### config.mk
export PLATFORM = ihp-sg13g2
export DESIGN_NAME = ddr_ahb_csr_bank_flat
export DESIGN_NICKNAME = d
export VERILOG_FILES = /design/src/rtl/ddr_global_pkg.sv /design/src/rtl/ddr_ahb_csr_bank_if.sv /design/src/rtl/ddr_ahb_byte_strb.sv /design/src/rtl/ddr_ahb_csr_bank.sv /design/src/flat_wrapper.sv
export SDC_FILE = /design/constraint.sdc
export NUM_CORES = 1
export LEC_CHECK = 0
export ABC_AREA = 1
export BUFFER_PORTS_ARGS = -buffer_cell sg13g2_buf_2
export CAP_MARGIN = 40
export CORE_MARGIN = 22
export CORE_UTILIZATION = 58
export DETAILED_ROUTE_END_ITERATION = 6
export GPL_ROUTABILITY_DRIVEN = 0
export PLACE_DENSITY_LB_ADDON = 0.15
export REMOVE_ABC_BUFFERS = 1
export SETUP_SLACK_MARGIN = 0.02
export SLEW_MARGIN = 5
export SYNTH_ARGS = -nofsm -noshare
export SYNTH_HDL_FRONTEND = slang
export SYNTH_SLANG_ARGS = --single-unit
### constraint.sdc
create_clock -name i_hclk -period 2.5 [get_ports i_hclk]
set_input_delay 0.5 -clock i_hclk [delete_from_list [all_inputs] [get_ports i_hclk]]
set_output_delay 0.5 -clock i_hclk [all_outputs]
set_load 0.05 [all_outputs]
### src/rtl/ddr_global_pkg.sv
// Shared DDR-subsystem AHB types: transfer/response encodings, size codes, CSR FSM states.
package ddr_global_pkg;

    typedef enum logic [1:0] {
        HTRANS_IDLE   = 2'b00,
        HTRANS_BUSY   = 2'b01,
        HTRANS_NONSEQ = 2'b10,
        HTRANS_SEQ    = 2'b11
    } htrans_e;

    typedef enum logic [1:0] {
        HRESP_OKAY  = 2'b00,
        HRESP_ERROR = 2'b01
    } hresp_e;

    localparam logic [2:0] HSIZE_BYTE = 3'd0;
    localparam logic [2:0] HSIZE_HALF = 3'd1;
    localparam logic [2:0] HSIZE_WORD = 3'd2;

    typedef enum logic [1:0] {
        CSR_IDLE,
        CSR_RWAIT,
        CSR_ERR1,
        CSR_ERR2
    } csr_state_e;

endpackage

### src/rtl/ddr_ahb_csr_bank_if.sv
// AHB-Lite slave-side signal bundle for one CSR bank; master drives requests, slave drives responses.
interface ddr_ahb_csr_bank_if #(
    parameter int AWIDTH = 32,
    parameter int DWIDTH = 32
);
    logic [AWIDTH-1:0] i_haddr;
    logic              i_hwrite;
    logic              i_hsel;
    logic [DWIDTH-1:0] i_hwdata;
    logic [1:0]        i_htrans;
    logic [2:0]        i_hsize;
    logic [2:0]        i_hburst;
    logic              i_hreadyin;
    logic              o_hready;
    logic [DWIDTH-1:0] o_hrdata;
    logic [1:0]        o_hresp;

    modport slave (
        input  i_haddr, i_hwrite, i_hsel, i_hwdata, i_htrans, i_hsize, i_hburst, i_hreadyin,
        output o_hready, o_hrdata, o_hresp
    );

    modport master (
        output i_haddr, i_hwrite, i_hsel, i_hwdata, i_htrans, i_hsize, i_hburst, i_hreadyin,
        input  o_hready, o_hrdata, o_hresp
    );
endinterface

### src/rtl/ddr_ahb_byte_strb.sv
// Byte-lane strobe and alignment check from hsize/addr[1:0].
// Latency: combinational; backpressure: none.
module ddr_ahb_byte_strb
    import ddr_global_pkg::*;
(
    input  logic [2:0] i_hsize,
    input  logic [1:0] i_addr_lo,
    output logic [3:0] o_strb,
    output logic       o_misalign
);

    always_comb begin
        o_strb     = 4'b0000;
        o_misalign = 1'b0;
        case (i_hsize)
            HSIZE_BYTE: o_strb = 4'b0001 << i_addr_lo;
            HSIZE_HALF: begin
                o_strb     = i_addr_lo[1] ? 4'b1100 : 4'b0011;
                o_misalign = i_addr_lo[0];
            end
            HSIZE_WORD: begin
                o_strb     = 4'b1111;
                o_misalign = |i_addr_lo;
            end
            // oversize transfers are rejected by the caller; no lanes enabled
            default: ;
        endcase
    end

endmodule

### src/rtl/ddr_ahb_csr_bank.sv
// AHB-Lite slave with NUM_CFG r/w config and NUM_STA snapshot status registers.
// Latency: writes/reads zero-wait (reads +RD_WAIT); backpressure via o_hready low in RWAIT/ERR1.
module ddr_ahb_csr_bank
    import ddr_global_pkg::*;
#(
    parameter int                          AWIDTH  = 32,
    parameter int                          DWIDTH  = 32,
    parameter int                          NUM_CFG = 4,
    parameter int                          NUM_STA = 2,
    parameter int                          OFFS_W  = 12,
    parameter logic [NUM_CFG*DWIDTH-1:0]   CFG_RST = '0,
    parameter int                          RD_WAIT = 0
) (
    input  logic                                          i_hclk,
    input  logic                                          i_hreset,
    ddr_ahb_csr_bank_if.slave                             bus,
    output logic [NUM_CFG*DWIDTH-1:0]                     o_cfg,
    output logic [NUM_CFG-1:0]                            o_cfg_wr,
    input  logic [((NUM_STA > 0) ? NUM_STA : 1)*DWIDTH-1:0] i_sta
);

    localparam int              IDX_W    = OFFS_W - 2;
    localparam int              STA_N    = (NUM_STA > 0) ? NUM_STA : 1;
    localparam logic [IDX_W-1:0] CFG_LIM = IDX_W'(NUM_CFG);
    localparam logic [IDX_W-1:0] REG_LIM = IDX_W'(NUM_CFG + NUM_STA);
    localparam bit              HAS_WAIT = (RD_WAIT > 0);

    csr_state_e                      state_q, state_d;
    logic [1:0]                      cnt_q, cnt_d;
    logic                            dph_vld_q, dph_vld_d;
    logic                            dph_wr_q, dph_wr_d;
    logic [IDX_W-1:0]                dph_idx_q, dph_idx_d;
    logic [3:0]                      dph_strb_q, dph_strb_d;
    logic [NUM_CFG-1:0][DWIDTH-1:0]  cfg_q, cfg_d;
    logic [STA_N-1:0][DWIDTH-1:0]    sta_q, sta_d;

    logic             hready;
    logic             acc;
    logic             acc_err;
    logic             misalign;
    logic [3:0]       strb;
    logic [IDX_W-1:0] addr_idx;
    logic [DWIDTH-1:0] rdata;
    logic [NUM_CFG-1:0] cfg_wr;
    logic             unused_bus;

    assign unused_bus = ^{bus.i_hburst, bus.i_htrans[0], bus.i_haddr[AWIDTH-1:OFFS_W]};

    assign addr_idx = bus.i_haddr[OFFS_W-1:2];
    assign hready   = (state_q == CSR_IDLE) || (state_q == CSR_ERR2);
    assign acc      = bus.i_hsel && bus.i_hreadyin && bus.i_htrans[1] && hready;

    ddr_ahb_byte_strb u_strb (
        .i_hsize    (bus.i_hsize),
        .i_addr_lo  (bus.i_haddr[1:0]),
        .o_strb     (strb),
        .o_misalign (misalign)
    );

    assign acc_err = (addr_idx >= REG_LIM)
                  || (bus.i_hwrite && (addr_idx >= CFG_LIM))
                  || (bus.i_hsize > HSIZE_WORD)
                  || misalign;

    // ERR2 behaves like IDLE for new address phases, so both share one branch
    always_comb begin
        state_d = state_q;
        cnt_d   = cnt_q;
        case (state_q)
            CSR_IDLE, CSR_ERR2: begin
                state_d = CSR_IDLE;
                if (acc) begin
                    if (acc_err) begin
                        state_d = CSR_ERR1;
                    end else if (!bus.i_hwrite && HAS_WAIT) begin
                        state_d = CSR_RWAIT;
                        cnt_d   = 2'(RD_WAIT);
                    end
                end
            end
            CSR_RWAIT: begin
                if (cnt_q == 2'd1) state_d = CSR_IDLE;
                else               cnt_d   = cnt_q - 2'd1;
            end
            CSR_ERR1: state_d = CSR_ERR2;
            default:  state_d = CSR_IDLE;
        endcase
    end

    // A data phase ends on every ready cycle; the next one starts only for a clean accept
    always_comb begin
        dph_vld_d  = dph_vld_q;
        dph_wr_d   = dph_wr_q;
        dph_idx_d  = dph_idx_q;
        dph_strb_d = dph_strb_q;
        if (hready) begin
            dph_vld_d = acc && !acc_err;
            if (acc) begin
                dph_wr_d   = bus.i_hwrite;
                dph_idx_d  = addr_idx;
                dph_strb_d = strb;
            end
        end
    end

    always_comb begin
        cfg_d  = cfg_q;
        cfg_wr = '0;
        if (dph_vld_q && dph_wr_q && hready) begin
            for (int k = 0; k < NUM_CFG; k++) begin
                if (dph_idx_q == IDX_W'(k)) begin
                    cfg_wr[k] = 1'b1;
                    for (int b = 0; b < 4; b++) begin
                        if (dph_strb_q[b]) cfg_d[k][8*b +: 8] = bus.i_hwdata[8*b +: 8];
                    end
                end
            end
        end
    end

    always_comb begin
        sta_d = i_sta;
    end

    always_comb begin
        rdata = '0;
        if (dph_vld_q && !dph_wr_q) begin
            for (int k = 0; k < NUM_CFG; k++) begin
                if (dph_idx_q == IDX_W'(k)) rdata = cfg_q[k];
            end
            for (int j = 0; j < NUM_STA; j++) begin
                if (dph_idx_q == IDX_W'(NUM_CFG + j)) rdata = sta_q[j];
            end
        end
    end

    always_ff @(posedge i_hclk or negedge i_hreset) begin
        if (!i_hreset) begin
            state_q    <= CSR_IDLE;
            cnt_q      <= '0;
            dph_vld_q  <= 1'b0;
            dph_wr_q   <= 1'b0;
            dph_idx_q  <= '0;
            dph_strb_q <= '0;
            cfg_q      <= CFG_RST;
            sta_q      <= '0;
        end else begin
            state_q    <= state_d;
            cnt_q      <= cnt_d;
            dph_vld_q  <= dph_vld_d;
            dph_wr_q   <= dph_wr_d;
            dph_idx_q  <= dph_idx_d;
            dph_strb_q <= dph_strb_d;
            cfg_q      <= cfg_d;
            sta_q      <= sta_d;
        end
    end

    assign bus.o_hready = hready;
    assign bus.o_hrdata = rdata;
    assign bus.o_hresp  = ((state_q == CSR_ERR1) || (state_q == CSR_ERR2)) ? HRESP_ERROR : HRESP_OKAY;
    assign o_cfg        = cfg_q;
    assign o_cfg_wr     = cfg_wr;

endmodule

### src/flat_wrapper.sv
// flat-port wrapper written by rule: the top's interface ports become plain ports
module ddr_ahb_csr_bank_flat import ddr_global_pkg::*;
#(
    parameter int                          AWIDTH  = 32,
    parameter int                          DWIDTH  = 32,
    parameter int                          NUM_CFG = 4,
    parameter int                          NUM_STA = 2,
    parameter int                          OFFS_W  = 12,
    parameter logic [NUM_CFG*DWIDTH-1:0]   CFG_RST = '0,
    parameter int                          RD_WAIT = 0
)
  (i_hclk, i_hreset, o_cfg, o_cfg_wr, i_sta, bus_i_haddr, bus_i_hwrite, bus_i_hsel, bus_i_hwdata, bus_i_htrans, bus_i_hsize, bus_i_hburst, bus_i_hreadyin, bus_o_hready, bus_o_hrdata, bus_o_hresp);
  ddr_ahb_csr_bank_if #(.AWIDTH(AWIDTH), .DWIDTH(DWIDTH)) bus_i ();
  input  logic i_hclk;
  input  logic i_hreset;
  output logic [NUM_CFG*DWIDTH-1:0] o_cfg;
  output logic [NUM_CFG-1:0] o_cfg_wr;
  input  logic [((NUM_STA > 0) ? NUM_STA : 1)*DWIDTH-1:0] i_sta;
  input wire logic [$bits(bus_i.i_haddr)-1:0] bus_i_haddr;
  input wire logic [$bits(bus_i.i_hwrite)-1:0] bus_i_hwrite;
  input wire logic [$bits(bus_i.i_hsel)-1:0] bus_i_hsel;
  input wire logic [$bits(bus_i.i_hwdata)-1:0] bus_i_hwdata;
  input wire logic [$bits(bus_i.i_htrans)-1:0] bus_i_htrans;
  input wire logic [$bits(bus_i.i_hsize)-1:0] bus_i_hsize;
  input wire logic [$bits(bus_i.i_hburst)-1:0] bus_i_hburst;
  input wire logic [$bits(bus_i.i_hreadyin)-1:0] bus_i_hreadyin;
  output wire logic [$bits(bus_i.o_hready)-1:0] bus_o_hready;
  output wire logic [$bits(bus_i.o_hrdata)-1:0] bus_o_hrdata;
  output wire logic [$bits(bus_i.o_hresp)-1:0] bus_o_hresp;
  assign bus_i.i_haddr = bus_i_haddr;
  assign bus_i.i_hwrite = bus_i_hwrite;
  assign bus_i.i_hsel = bus_i_hsel;
  assign bus_i.i_hwdata = bus_i_hwdata;
  assign bus_i.i_htrans = bus_i_htrans;
  assign bus_i.i_hsize = bus_i_hsize;
  assign bus_i.i_hburst = bus_i_hburst;
  assign bus_i.i_hreadyin = bus_i_hreadyin;
  assign bus_o_hready = bus_i.o_hready;
  assign bus_o_hrdata = bus_i.o_hrdata;
  assign bus_o_hresp = bus_i.o_hresp;
  ddr_ahb_csr_bank #(.AWIDTH(AWIDTH), .DWIDTH(DWIDTH), .NUM_CFG(NUM_CFG), .NUM_STA(NUM_STA), .OFFS_W(OFFS_W), .CFG_RST(CFG_RST), .RD_WAIT(RD_WAIT)) u_core (.i_hclk(i_hclk), .i_hreset(i_hreset), .bus(bus_i), .o_cfg(o_cfg), .o_cfg_wr(o_cfg_wr), .i_sta(i_sta));
endmodule
[Yosys cells after proc, flatten, opt, wreduce, memory -nomap -nowiden]
Index checks and enable logic that the tools add are counted.
Word-level totals
  bits of input ports: 141
  bits in registers: 212
  output and inout bits: 167
  logic and storage cells: 100
Cells by class
  order comparisons: 3
  equal/unequal tests: 12
  add/subtract/negate cells: 1
  multiplexer cells: 20
  reductions and logical operators: 38
  bitwise logic cells: 1
  shift operators: 1
Operators by type and width (number)
  $mux 32: 7
  $reduce_and 3->1: 16
  $eq 10x2->1 const B: 2
  $eq 10x3->1 const B: 2
  $ge 10x3->1 const B: 2
  $pmux 4 s3: 1
  $eq 10x1->1 const B: 1
  $logic_not 10->1: 1
  $logic_and 1x1->1: 8
  $mux 4: 2
  $mux 2: 3
  $pmux 2 s3: 1
  $logic_or 1x1->1: 5
  $mux 1: 5
  $eq 2x1->1 const B: 2
  $eq 2x2->1 const B: 2
  $reduce_and 2->1: 2
  $reduce_or 2->1: 2
  $shl 1x2->4 const A: 1
  $eq 3x1->1 const B: 1
  $eq 3x2->1 const B: 1
  $gt 3x2->1 const B: 1
  $logic_not 3->1: 1
  $logic_not 1->1: 2
  other kinds (5): 5

[Depth between registers and ports, before layout]
Gate-level depths: netlist (run 1).
  depth after elaboration: 8
  depth in mapped cells: 10

[Modules after synthesis]
A second synthesis (run 1) with hierarchy kept.
Second synthesis, totals
  cell total of the unflattened synthesis: 1119
  area total of the unflattened synthesis: 17977.1 um^2
By module, submodules not included
  ddr_ahb_csr_bank: seq. area each 10385.6 um^2, cells an instance 1096, area an instance 17777.5 um^2, times used 1
  ddr_ahb_byte_strb: seq. area each 0.0 um^2, cells an instance 23, area an instance 199.6 um^2, times used 1

[Worst setup path before layout (run 1)]
No wires, ideal clock.
  path kind: register to output
  start point: register u_core.dph_idx_q[6]
  end point: output port bus_o_hrdata[13]
  stages on the path, launching flop included: 11
  path buffers: 3
  data arrival time: 1165 ps
  path slack: 835 ps
  required time: 2000 ps
  cells stage by stage: dfrbpq_1 nor2_2 nand3_1 buf_2 nor3_2 buf_8 buf_2 nand2_1 nand2_1 nor2_1 nor2b_1
On the way
  word-level cells in the longest chain between the ends: 8
RTL lines
  start: declaration: line ddr_ahb_csr_bank.sv:32  | logic [IDX_W-1:0] dph_idx_q, dph_idx_d;
  start signal: assignment: line ddr_ahb_csr_bank.sv:152  | dph_idx_q <= dph_idx_d;
  $logic_not 10->1: line ddr_ahb_csr_bank.sv:129  | if (dph_idx_q == IDX_W'(k)) rdata = cfg_q[k];
  $mux 32 (4 in series): line ddr_ahb_csr_bank.sv:129
  $mux 32: line ddr_ahb_csr_bank.sv:132  | if (dph_idx_q == IDX_W'(NUM_CFG + j)) rdata = sta_q[j];
  $mux 32 *: line ddr_ahb_csr_bank.sv:132
  $mux 32 *: line ddr_ahb_csr_bank.sv:127  | if (dph_vld_q && !dph_wr_q) begin
  end: declaration: line flat_wrapper.sv:28  | output wire logic [$bits(bus_i.o_hrdata)-1:0] bus_o_hrdata;
Mark *: on every way between the ends. The rest lies on a longest branch, timed or not.

[Final worst setup path (run 1)]
  start point: register u_core.dph_idx_q[7]
  end point: output port bus_o_hrdata[25]
Same word-level chain as after synthesis.

==> impl_metrics.yaml, run 1 <==
status:
  status: "complete, no violations"
clock_tree:
  clk_pin_slew_worst_paths_ps: 30
  cts_hold_buf: 0
  numCtsBuffers: 32
  cts_tree: "built"
  clock-sinks: 212
  cts_max_path_buffers: 3
  htree_levels: 2
  clock_latency_ps: 300
  clockRootBuffer: "buf_8"
timing:
  fmax_mhz: 436
  slew_violations: 0
  relSlewSlack_pct: 80.8
  min_period_ps: 2290
  hold_viol: 0
  setup_viol: 0
  whs_ps: 288
  grt_setup_unrepaired: "false"
  drv_fanout: 0
  finalCritPeriodShare_pct: 91.7
  skew_ps: 7.41
  max_slew.worst_pin.slew_ps: 481
  finalSetupTns_ps: 0
worst_setup_path:
  r2r_end: "u_core.o_cfg[13]"
  crit_path_end: "bus_o_hrdata[25]"
  end_kind: "output port"
  worst_path_most_repeated_cell: "buf_2"
  worstRegToRegCells: 9
  crit_chain: "nor2_2, nand3_1, buf_1, nor3_2, buf_2, buf_2, nand2_1, nand2_1, nor2_1, nor2b_1, buf_2"
  worstPathRequired_ps: 2000
  crit_path_start: "u_core.dph_idx_q[7]"
  cp.depth: 11
  worstSetupPathType: "reg -> out"
  r2r_slack_ps: 630
  max_stage_delay_ps: 210
  cpLargestDelayFamily: "simple AND/OR/NAND/NOR gates"
  cp_max_fo: 8
  crit_slowest_cell: "nor3_2"
  timing.critical_path.buf_inv: 4
  crit_arrival_ps: 1790
  rr_startpoint: "u_core.dph_idx_q[7]"
  start_kind: "flip-flop"
final_layout:
  multi_input_area_sq_um: 6150
  final_cells: 1590
  fillerInstances: 1502
  fin_util_pct: 70.5
  layout-drive-gt1-share_pct: 22.5
  diodes: 0
  seqCellArea_sq_um: 10400
  final_cell_mix: "buf_2, nand2_1, dfrbpq_1"
  final_common_cell: "buf_2"
  finalNetCount: 1731
  area_growth_pct: 19.4
logic_synthesis:
  avgSynthCellArea_sq_um: 15.5
  syn_area_sq_um: 18900
  synth_top_area_cell: "dfrbpq_1"
  synth-seq-cells: 212
  synth_cells: 1218
  ys_types: 26
  synth_top_area_share_pct: 55.0
  ys_warn_count: 1
  synthTopCellsByArea: "dfrbpq_1, nand2_1, o21ai_1, nor3_1, inv_1"
  yosysSeqAreaShare_pct: 55.0
floorplanning:
  coreArea_sq_um: 32000
  die_height_um: 224
  fp-row-count: 47
  dieArea_sq_um: 50400
  die_w_um: 224
  taps: 0
  start_util_pct: 59.0
  ios: 308
detailed_routing:
  wl_per_cell_um: 26.9
  viasPerCell: 5.62
  drcViolationCount: 0
  drtIter0Drc: 504
  final_antenna_net_count: 0
  vias: 8937
  drt_pass1_iterations: 4
  wirelength_um: 42800
hold_path:
  min_path_cells: 1
  hp-class: "in -> reg"
placed_design:
  dp.cells: 1554
  port-buffer-count: 282
  dpl.hpwl_um: 34400
power_and_ir_drop:
  finalPower_mw: 7.81
  p_per_area_nw_per_um2: 346
  p_leak_nw: 759
  ir_drop_uv: 6820
global_route:
  grt_max_degree: 9
  grt_pass1_vias: 8954
  grt.overflow.total: 0
  antenna_found_initial: 0
  grtUsageTotal_pct: 11.0
  grt_first_pass_wirelength_um: 64300
flow_run:
  maxCapViolCount: 0
## cell usage after synthesis
cell type  number
buf_4          31
a21oi_1        14
xnor2_1         1
nand4_1         5
o21ai_1       134
nand2_1       258
and2_1          5
buf_8          12
buf_1          16
nand3_1        23
buf_2          15
tielo           1
nand2_2        13
nor2b_1        33
nand2b_1        1
buf_16          8
inv_4           1
inv_1         180
nor3_2          2
nor3_1        130
nor2_1        111
and3_1          1
nor2_2          5
a21o_1          4
nor2b_2         2
dfrbpq_1      212
## flip-flops by register name, summed over array words and instances (netlist names)
name and cells:
u_core.cnt_q 2, u_core.dph_idx_q 10, u_core.dph_strb_q 4, u_core.dph_vld_q 1
u_core.dph_wr_q 1, u_core.o_cfg 128, u_core.sta_q 64, u_core.state_q 2
## worst min path at each step
| stage | start | endpoint | slack, ps |
|---|---|---|---|
| 3_3_place_gp | u_core.cnt_q[1] | u_core.cnt_q[1] | 280 |
| 3_5_place_dp | u_core.cnt_q[1] | u_core.cnt_q[1] | 280 |
| 4_1_cts | i_sta[45] | u_core.sta_q[45] | 270 |
| 6_report | i_sta[49] | u_core.sta_q[49] | 290 |
| 2_1_floorplan | u_core.cnt_q[1] | u_core.cnt_q[1] | 260 |
| 5_1_grt | i_sta[49] | u_core.sta_q[49] | 250 |
## cells by family (layout without fill, tap and decap cells)
logic type / Yosys count / in the layout / share of synthesized area [%]
flops: 212 / 212 / 55.0
compound gates: 152 / 152 / 7.38
other cells: 1 / 1 / 0.0384
buf+inv: 263 / 635 / 12.4
xor+xnor: 1 / 1 / 0.0769
simple gates: 589 / 589 / 25.1
## metal layers
metal	part of all wire (%)	routed length, um	global-route usage (%)
Metal2	52	22400	27.1
Metal3	45	19400	17.8
Metal4	2.6	1090	0
Metal5	0	0	0
## report_power, final
part | switching [mW] | total (mW) | internal [mW]
clock | 0.946 | 2.71 | 1.77
combinational | 0.327 | 0.508 | 0.181
sequential | 0.0793 | 4.58 | 4.50
## cell type report
type	instances	share of cell area (%)
Inverter	181	4.39
Clock inverter	1	0.0483
Multi-Input combinational cell	742	27.3
Clock buffer	33	6.16
Sequential cell	212	46.1
Timing Repair Buffer	420	16.0
Tie cell	1	0.0322
## stage by stage
step | cell area (sq um) | setup slack (ps)
after CTS | 22500 | 107
final | 22500 | 208
after global placement | 21100 | 461
after global routing | 22500 | 29.8
after floorplan | 17500 | -1130
after detailed placement | 21100 | 438
## what timing repair did
action,in CTS,in global routing
gates resized for setup,0,1
setup endpoints to repair,0,4
setup buffers,0,2
Power figures use the tool's default switching activity.
==> run 2: changes to the inputs <==
--- a/config.mk
+++ b/config.mk
@@ -5,11 +5,10 @@
 export SDC_FILE = /design/constraint.sdc
 export NUM_CORES = 1
 export LEC_CHECK = 0
-export ABC_AREA = 1
 export BUFFER_PORTS_ARGS = -buffer_cell sg13g2_buf_2
 export CAP_MARGIN = 40
 export CORE_MARGIN = 22
-export CORE_UTILIZATION = 58
+export CORE_UTILIZATION = 56
 export DETAILED_ROUTE_END_ITERATION = 6
 export GPL_ROUTABILITY_DRIVEN = 0
 export PLACE_DENSITY_LB_ADDON = 0.15
==> impl_metrics.yaml, run 2 <==
status:
  status: "complete, no violations"
logic_synthesis:
  avgSynthCellArea_sq_um: 24.8
  yosysSeqAreaShare_pct: 60.8
  ys_warn_count: 1
  synthTopCellsByArea: "dfrbpq_1, mux2_1, a22oi_1, nand2b_1, mux4_1"
  synth_ff_type: "dfrbpq_1"
  synth_top_area_share_pct: 60.8
  synth_top_area_cell: "dfrbpq_1"
  synth_common_cells: "dfrbpq_1, mux2_1, nand2b_1"
  synth-seq-cells: 212
  synth.most_common_cell: "dfrbpq_1"
  ys_types: 29
  synth_cells: 689
  syn_area_sq_um: 17100
detailed_routing:
  wl_per_cell_um: 40.0
  wl_metal4_um: 992
  vias: 6737
  viasPerCell: 6.48
  final_antenna_net_count: 0
  wirelength_um: 41600
  drcViolationCount: 0
  wl_metal3_um: 18300
  drt_pass1_iterations: 4
  drtIter0Drc: 370
  metal2_length_um: 22300
floorplanning:
  start_util_pct: 56.4
  ios: 308
  fp-row-count: 46
  taps: 0
  coreArea_sq_um: 30300
  die_height_um: 219
  die_w_um: 219
  dieArea_sq_um: 47800
timing:
  whs_ps: 285
  relSlewSlack_pct: 78.5
  grt_setup_unrepaired: "false"
  timing.final.ws_setup_ps: 178
  skew_ps: 7.50
  setup_viol: 0
  fmax_mhz: 431
  finalCritPeriodShare_pct: 92.9
  hold_viol: 0
  max_slew.worst_pin.slew_ps: 540
  slew_violations: 0
  min_period_ps: 2320
  drv_fanout: 0
final_layout:
  stdcell_area_sq_um: 21000
  diodes: 0
  layout-drive-gt1-share_pct: 32.3
  largest_register_ffs: 128
  final_common_cell: "buf_2"
  finalNetCount: 1180
  final_cell_mix: "buf_2, dfrbpq_1, mux2_1"
  area_growth_pct: 23.0
worst_setup_path:
  worstRegToRegCells: 5
  crit_arrival_ps: 1820
  worstSetupPathType: "reg -> out"
  r2r_end: "u_core.o_cfg[18]"
  end_kind: "output port"
  rr_startpoint: "u_core.dph_idx_q[5]"
  worstPathRequired_ps: 2000
  cp_max_fo: 8
  start_kind: "flip-flop"
  r2r_slack_ps: 590
clock_tree:
  cts_tree: "built"
  cts_setup_buffers: 0
  clockRootBuffer: "buf_8"
  clk_pin_slew_worst_paths_ps: 30
  cts_max_path_buffers: 3
  clock_latency_ps: 300
  clock-sinks: 212
  numCtsBuffers: 32
  htree_levels: 2
power_and_ir_drop:
  p_per_area_nw_per_um2: 432
  finalPower_mw: 9.09
  ir_drop_uv: 5090
  p_leak_nw: 745
placed_design:
  port-buffer-count: 282
  dpl.hpwl_um: 32600
  dp_slack_ps: 472
  postPlaceCellArea_sq_um: 19600
hold_path:
  hold_path.startpoint: "i_sta[28]"
  min_path_cells: 1
  hp-class: "in -> reg"
  hold_end: "u_core.sta_q[28]"
global_route:
  grt_first_pass_wirelength_um: 60100
  antenna_found_initial: 0
  grt_pass1_vias: 7179
  grt_max_degree: 9
  grtUsageTotal_pct: 11.3
  grt.overflow.total: 0
flow_run:
  maxCapViolCount: 0
==> run 2: cell count changes after synthesis, moves of 55 or more <==
cell / before / now
nor3_1: 130 / 6
nor2_1: 111 / 7
o21ai_1: 134 / 8
mux2_1: 0 / 195
inv_1: 180 / 14
nand2b_1: 1 / 56
a22oi_1: 0 / 55
nand2_1: 258 / 11
==> run 2: per-stage QoR <==
step / cells / TNS [ps] / util [%]
after floorplan: 636 / -1200 / -
after global placement: 1005 / 0 / 64.8
after detailed placement: 1005 / 0 / 64.8
after CTS: 1039 / 0 / 69.4
after global routing: 1039 / 0 / 69.4
final: 1039 / 0 / 69.4
==> run 2: worst max-delay path: stages (launching register included) <==
cell and delay (ps):
dfrbpq_1 180, or4_1 330, nor3_2 290, buf_1 320
nand2b_1 120, a21oi_1 100, buf_2 180
==> run 2: cell families after synthesis <==
| family | synth area share, % |
|---|---|
| AOI/OAI and AO/OA | 5.53 |
| xor gates and xnor gates | 0.170 |
| buffers and inverters | 4.34 |
| DFF | 60.8 |
| muxes | 22.7 |
| other | 0.0425 |
| and+or+nand+nor | 6.45 |
==> run 2: area by class of cell <==
class                   count  area [sq um]
flip-flops and latches    212         10400
fillers                  1297          9270
multi-input cells         409          5960
repair buffers            369          3200
clock buffers              33          1390
inverters                  14          76.2
clock inverters             1          10.9
tie cells                   1          7.26
==> run 2: worst max path at each step <==
stage | from | to | slack (ps) | depth (start not counted)
floorplan | u_core.dph_idx_q[0] | bus_o_hrdata[31] | -110 | 3
global placement | u_core.dph_idx_q[0] | bus_o_hrdata[2] | 500 | 7
detailed placement | u_core.dph_idx_q[0] | bus_o_hrdata[2] | 470 | 7
CTS | u_core.dph_idx_q[0] | bus_o_hrdata[2] | 130 | 7
global route | u_core.dph_idx_q[5] | bus_o_hrdata[19] | 30 | 6
finish | u_core.dph_idx_q[5] | bus_o_hrdata[19] | 180 | 6
==> run 2: report_power, final <==
| part | switching (mW) | internal [mW] |
|---|---|---|
| logic | 0.796 | 0.677 |
| clock network | 0.956 | 1.77 |
| registers | 0.0828 | 4.81 |
==> run 2: timing repair <==
action / 4_1_cts / 5_1_grt
setup endpoints to repair: 0 / 1
hold buffers: 0 / 0
resized for setup: 0 / 1
==> run 2: layer usage <==
metal / global-route usage [%] / share of wire, %
Metal4: 0.0929 / 2.4
Metal5: 0 / 0
Metal2: 28.8 / 54
Metal3: 17.5 / 44
==> run 3: changes to the inputs <==
--- a/config.mk
+++ b/config.mk
@@ -5,10 +5,11 @@
 export SDC_FILE = /design/constraint.sdc
 export NUM_CORES = 1
 export LEC_CHECK = 0
+export ABC_AREA = 1
 export BUFFER_PORTS_ARGS = -buffer_cell sg13g2_buf_2
 export CAP_MARGIN = 40
 export CORE_MARGIN = 22
-export CORE_UTILIZATION = 56
+export CORE_UTILIZATION = 54
 export DETAILED_ROUTE_END_ITERATION = 6
 export GPL_ROUTABILITY_DRIVEN = 0
 export PLACE_DENSITY_LB_ADDON = 0.15
==> constraint.sdc (replaced) <==
create_clock -name i_hclk -period 2.15 [get_ports i_hclk]
set_input_delay 0.43 -clock i_hclk [delete_from_list [all_inputs] [get_ports i_hclk]]
set_output_delay 0.43 -clock i_hclk [all_outputs]
set_load 0.05 [all_outputs]
==> impl_metrics.yaml, run 3 (synthesis results as in run 1) <==
global_route:
  grt_max_degree: 9
  grt_first_pass_wirelength_um: 63300
  grt.overflow.total: 0
  grt_pass1_vias: 8755
  antenna_found_initial: 0
  grtUsageTotal_pct: 10.3
placed_design:
  dp.cells: 1561
  dpl.hpwl_um: 34600
  port-buffer-count: 282
worst_setup_path:
  worstSetupPathType: "reg -> out"
  worstPathRequired_ps: 1720
  cp.depth: 12
  rr_startpoint: "u_core.dph_idx_q[4]"
  timing.critical_path.buf_inv: 5
  crit_slowest_cell: "dfrbpq_2"
  worstRegToRegCells: 10
  crit_path_start: "u_core.dph_idx_q[4]"
  crit_arrival_ps: 1610
  crit_chain: "nor2_2, nand3_1, buf_2, nor3_2, buf_1, buf_2, buf_8, nand2_1, nand2_1, nor2_1, nor2b_1, buf_8"
  end_kind: "output port"
  cp_max_fo: 8
  max_stage_delay_ps: 180
  start_kind: "flip-flop"
  cpLargestDelayFamily: "simple AND/OR/NAND/NOR gates"
detailed_routing:
  drtIter0Drc: 436
  wirelength_um: 43100
  drcViolationCount: 0
  drt_pass1_iterations: 5
  viasPerCell: 5.51
  vias: 8865
  wl_per_cell_um: 26.8
  final_antenna_net_count: 0
final_layout:
  final_common_cell: "buf_2"
  final_cells: 1608
  area_growth_pct: 22.7
  finalNetCount: 1749
  diodes: 0
  layout-drive-gt1-share_pct: 25.0
  fillerInstances: 1728
  final_cell_mix: "buf_2, nand2_1, dfrbpq_1"
  largest_register_ffs: 128
power_and_ir_drop:
  p_per_area_nw_per_um2: 394
  ir_drop_uv: 10700
  p_leak_nw: 888
  finalPower_mw: 9.12
clock_tree:
  clock_latency_ps: 310
  htree_levels: 2
  numCtsBuffers: 32
  clock-sinks: 212
  cts_max_path_buffers: 3
  clockRootBuffer: "buf_8"
  cts_hold_buf: 0
  clk_pin_slew_worst_paths_ps: 30
  cts_tree: "built"
timing:
  whs_ps: 211
  finalCritPeriodShare_pct: 94.8
  skew_ps: 12.1
  slew_violations: 0
  max_slew.worst_pin.slew_ps: 383
  fmax_mhz: 491
  drv_fanout: 0
  hold_viol: 0
  relSlewSlack_pct: 84.7
  setup_viol: 0
  min_period_ps: 2040
  grt_setup_unrepaired: "true"
hold_path:
  hp-class: "in -> reg"
  hold_path.startpoint: "i_sta[51]"
  min_path_cells: 1
flow_run:
  maxCapViolCount: 0
floorplanning:
  die_height_um: 231
  ios: 308
  taps: 0
  fp-row-count: 49
  die_w_um: 231
  dieArea_sq_um: 53400
  coreArea_sq_um: 34600
  start_util_pct: 54.6
status:
  status: "complete, no violations"
==> run 3: through the flow <==
step           TNS, ps  utilization [%]  setup slack (ps)  cell area [sq um]
2_1_floorplan  -164400                -             -1450              17500
3_3_place_gp         0             61.2               239              21200
3_5_place_dp         0             61.2               183              21200
4_1_cts              0             65.3              29.0              22600
5_1_grt          -55.4             67.0             -35.0              23200
6_report             0             67.0               112              23200
==> run 3: final timing paths <==
| check | end | slack [ps] |
|---|---|---|
| setup / recovery | bus_o_hrdata[1] | 110 |
| hold / removal | u_core.sta_q[51] | 210 |
| setup reg to reg | u_core.o_cfg[94] | 510 |
| hold reg to reg | u_core.cnt_q[1] | 290 |
| max in group asynchronous | u_core.sta_q[33] | 1180 |
| min in group asynchronous | u_core.sta_q[61] | 530 |
==> run 3: area by class of cell <==
cell class,count,area (sq um),share of cell area (%)
clock buffers,33,1390,5.99
clock inverters,1,10.9,0.0470
inverters,181,991,4.28
multi-input cells,742,6230,26.9
flip-flops and latches,212,10400,44.9
tie cells,1,7.26,0.0313
repair buffers,438,4150,17.9
==> run 3: timing repair <==
action,in CTS,in global routing
pin swaps,0,5
hold endpoints to repair,0,0
setup buffers,2,11
setup endpoints to repair,25,30
resized for setup,7,98
==> run 3: power breakdown <==
part / switching [mW] / total (mW) / internal, mW
Sequential: 0.0887 / 5.33 / 5.24
Clock: 1.11 / 3.17 / 2.06
Combinational: 0.398 / 0.630 / 0.231
Total: 1.60 / 9.12 / 7.53
==> run 3: routing by layer <==
layer | wire [um] | part of all wire (%) | GRT usage, % | vias to the layer above
Metal1 | - | - | - | 4737
Metal4 | 1370 | 3.2 | 0.253 | 0
Metal3 | 19700 | 46 | 17.0 | 192
Metal2 | 22000 | 51 | 24.8 | 3936
Metal5 | 0 | 0 | 0 | -
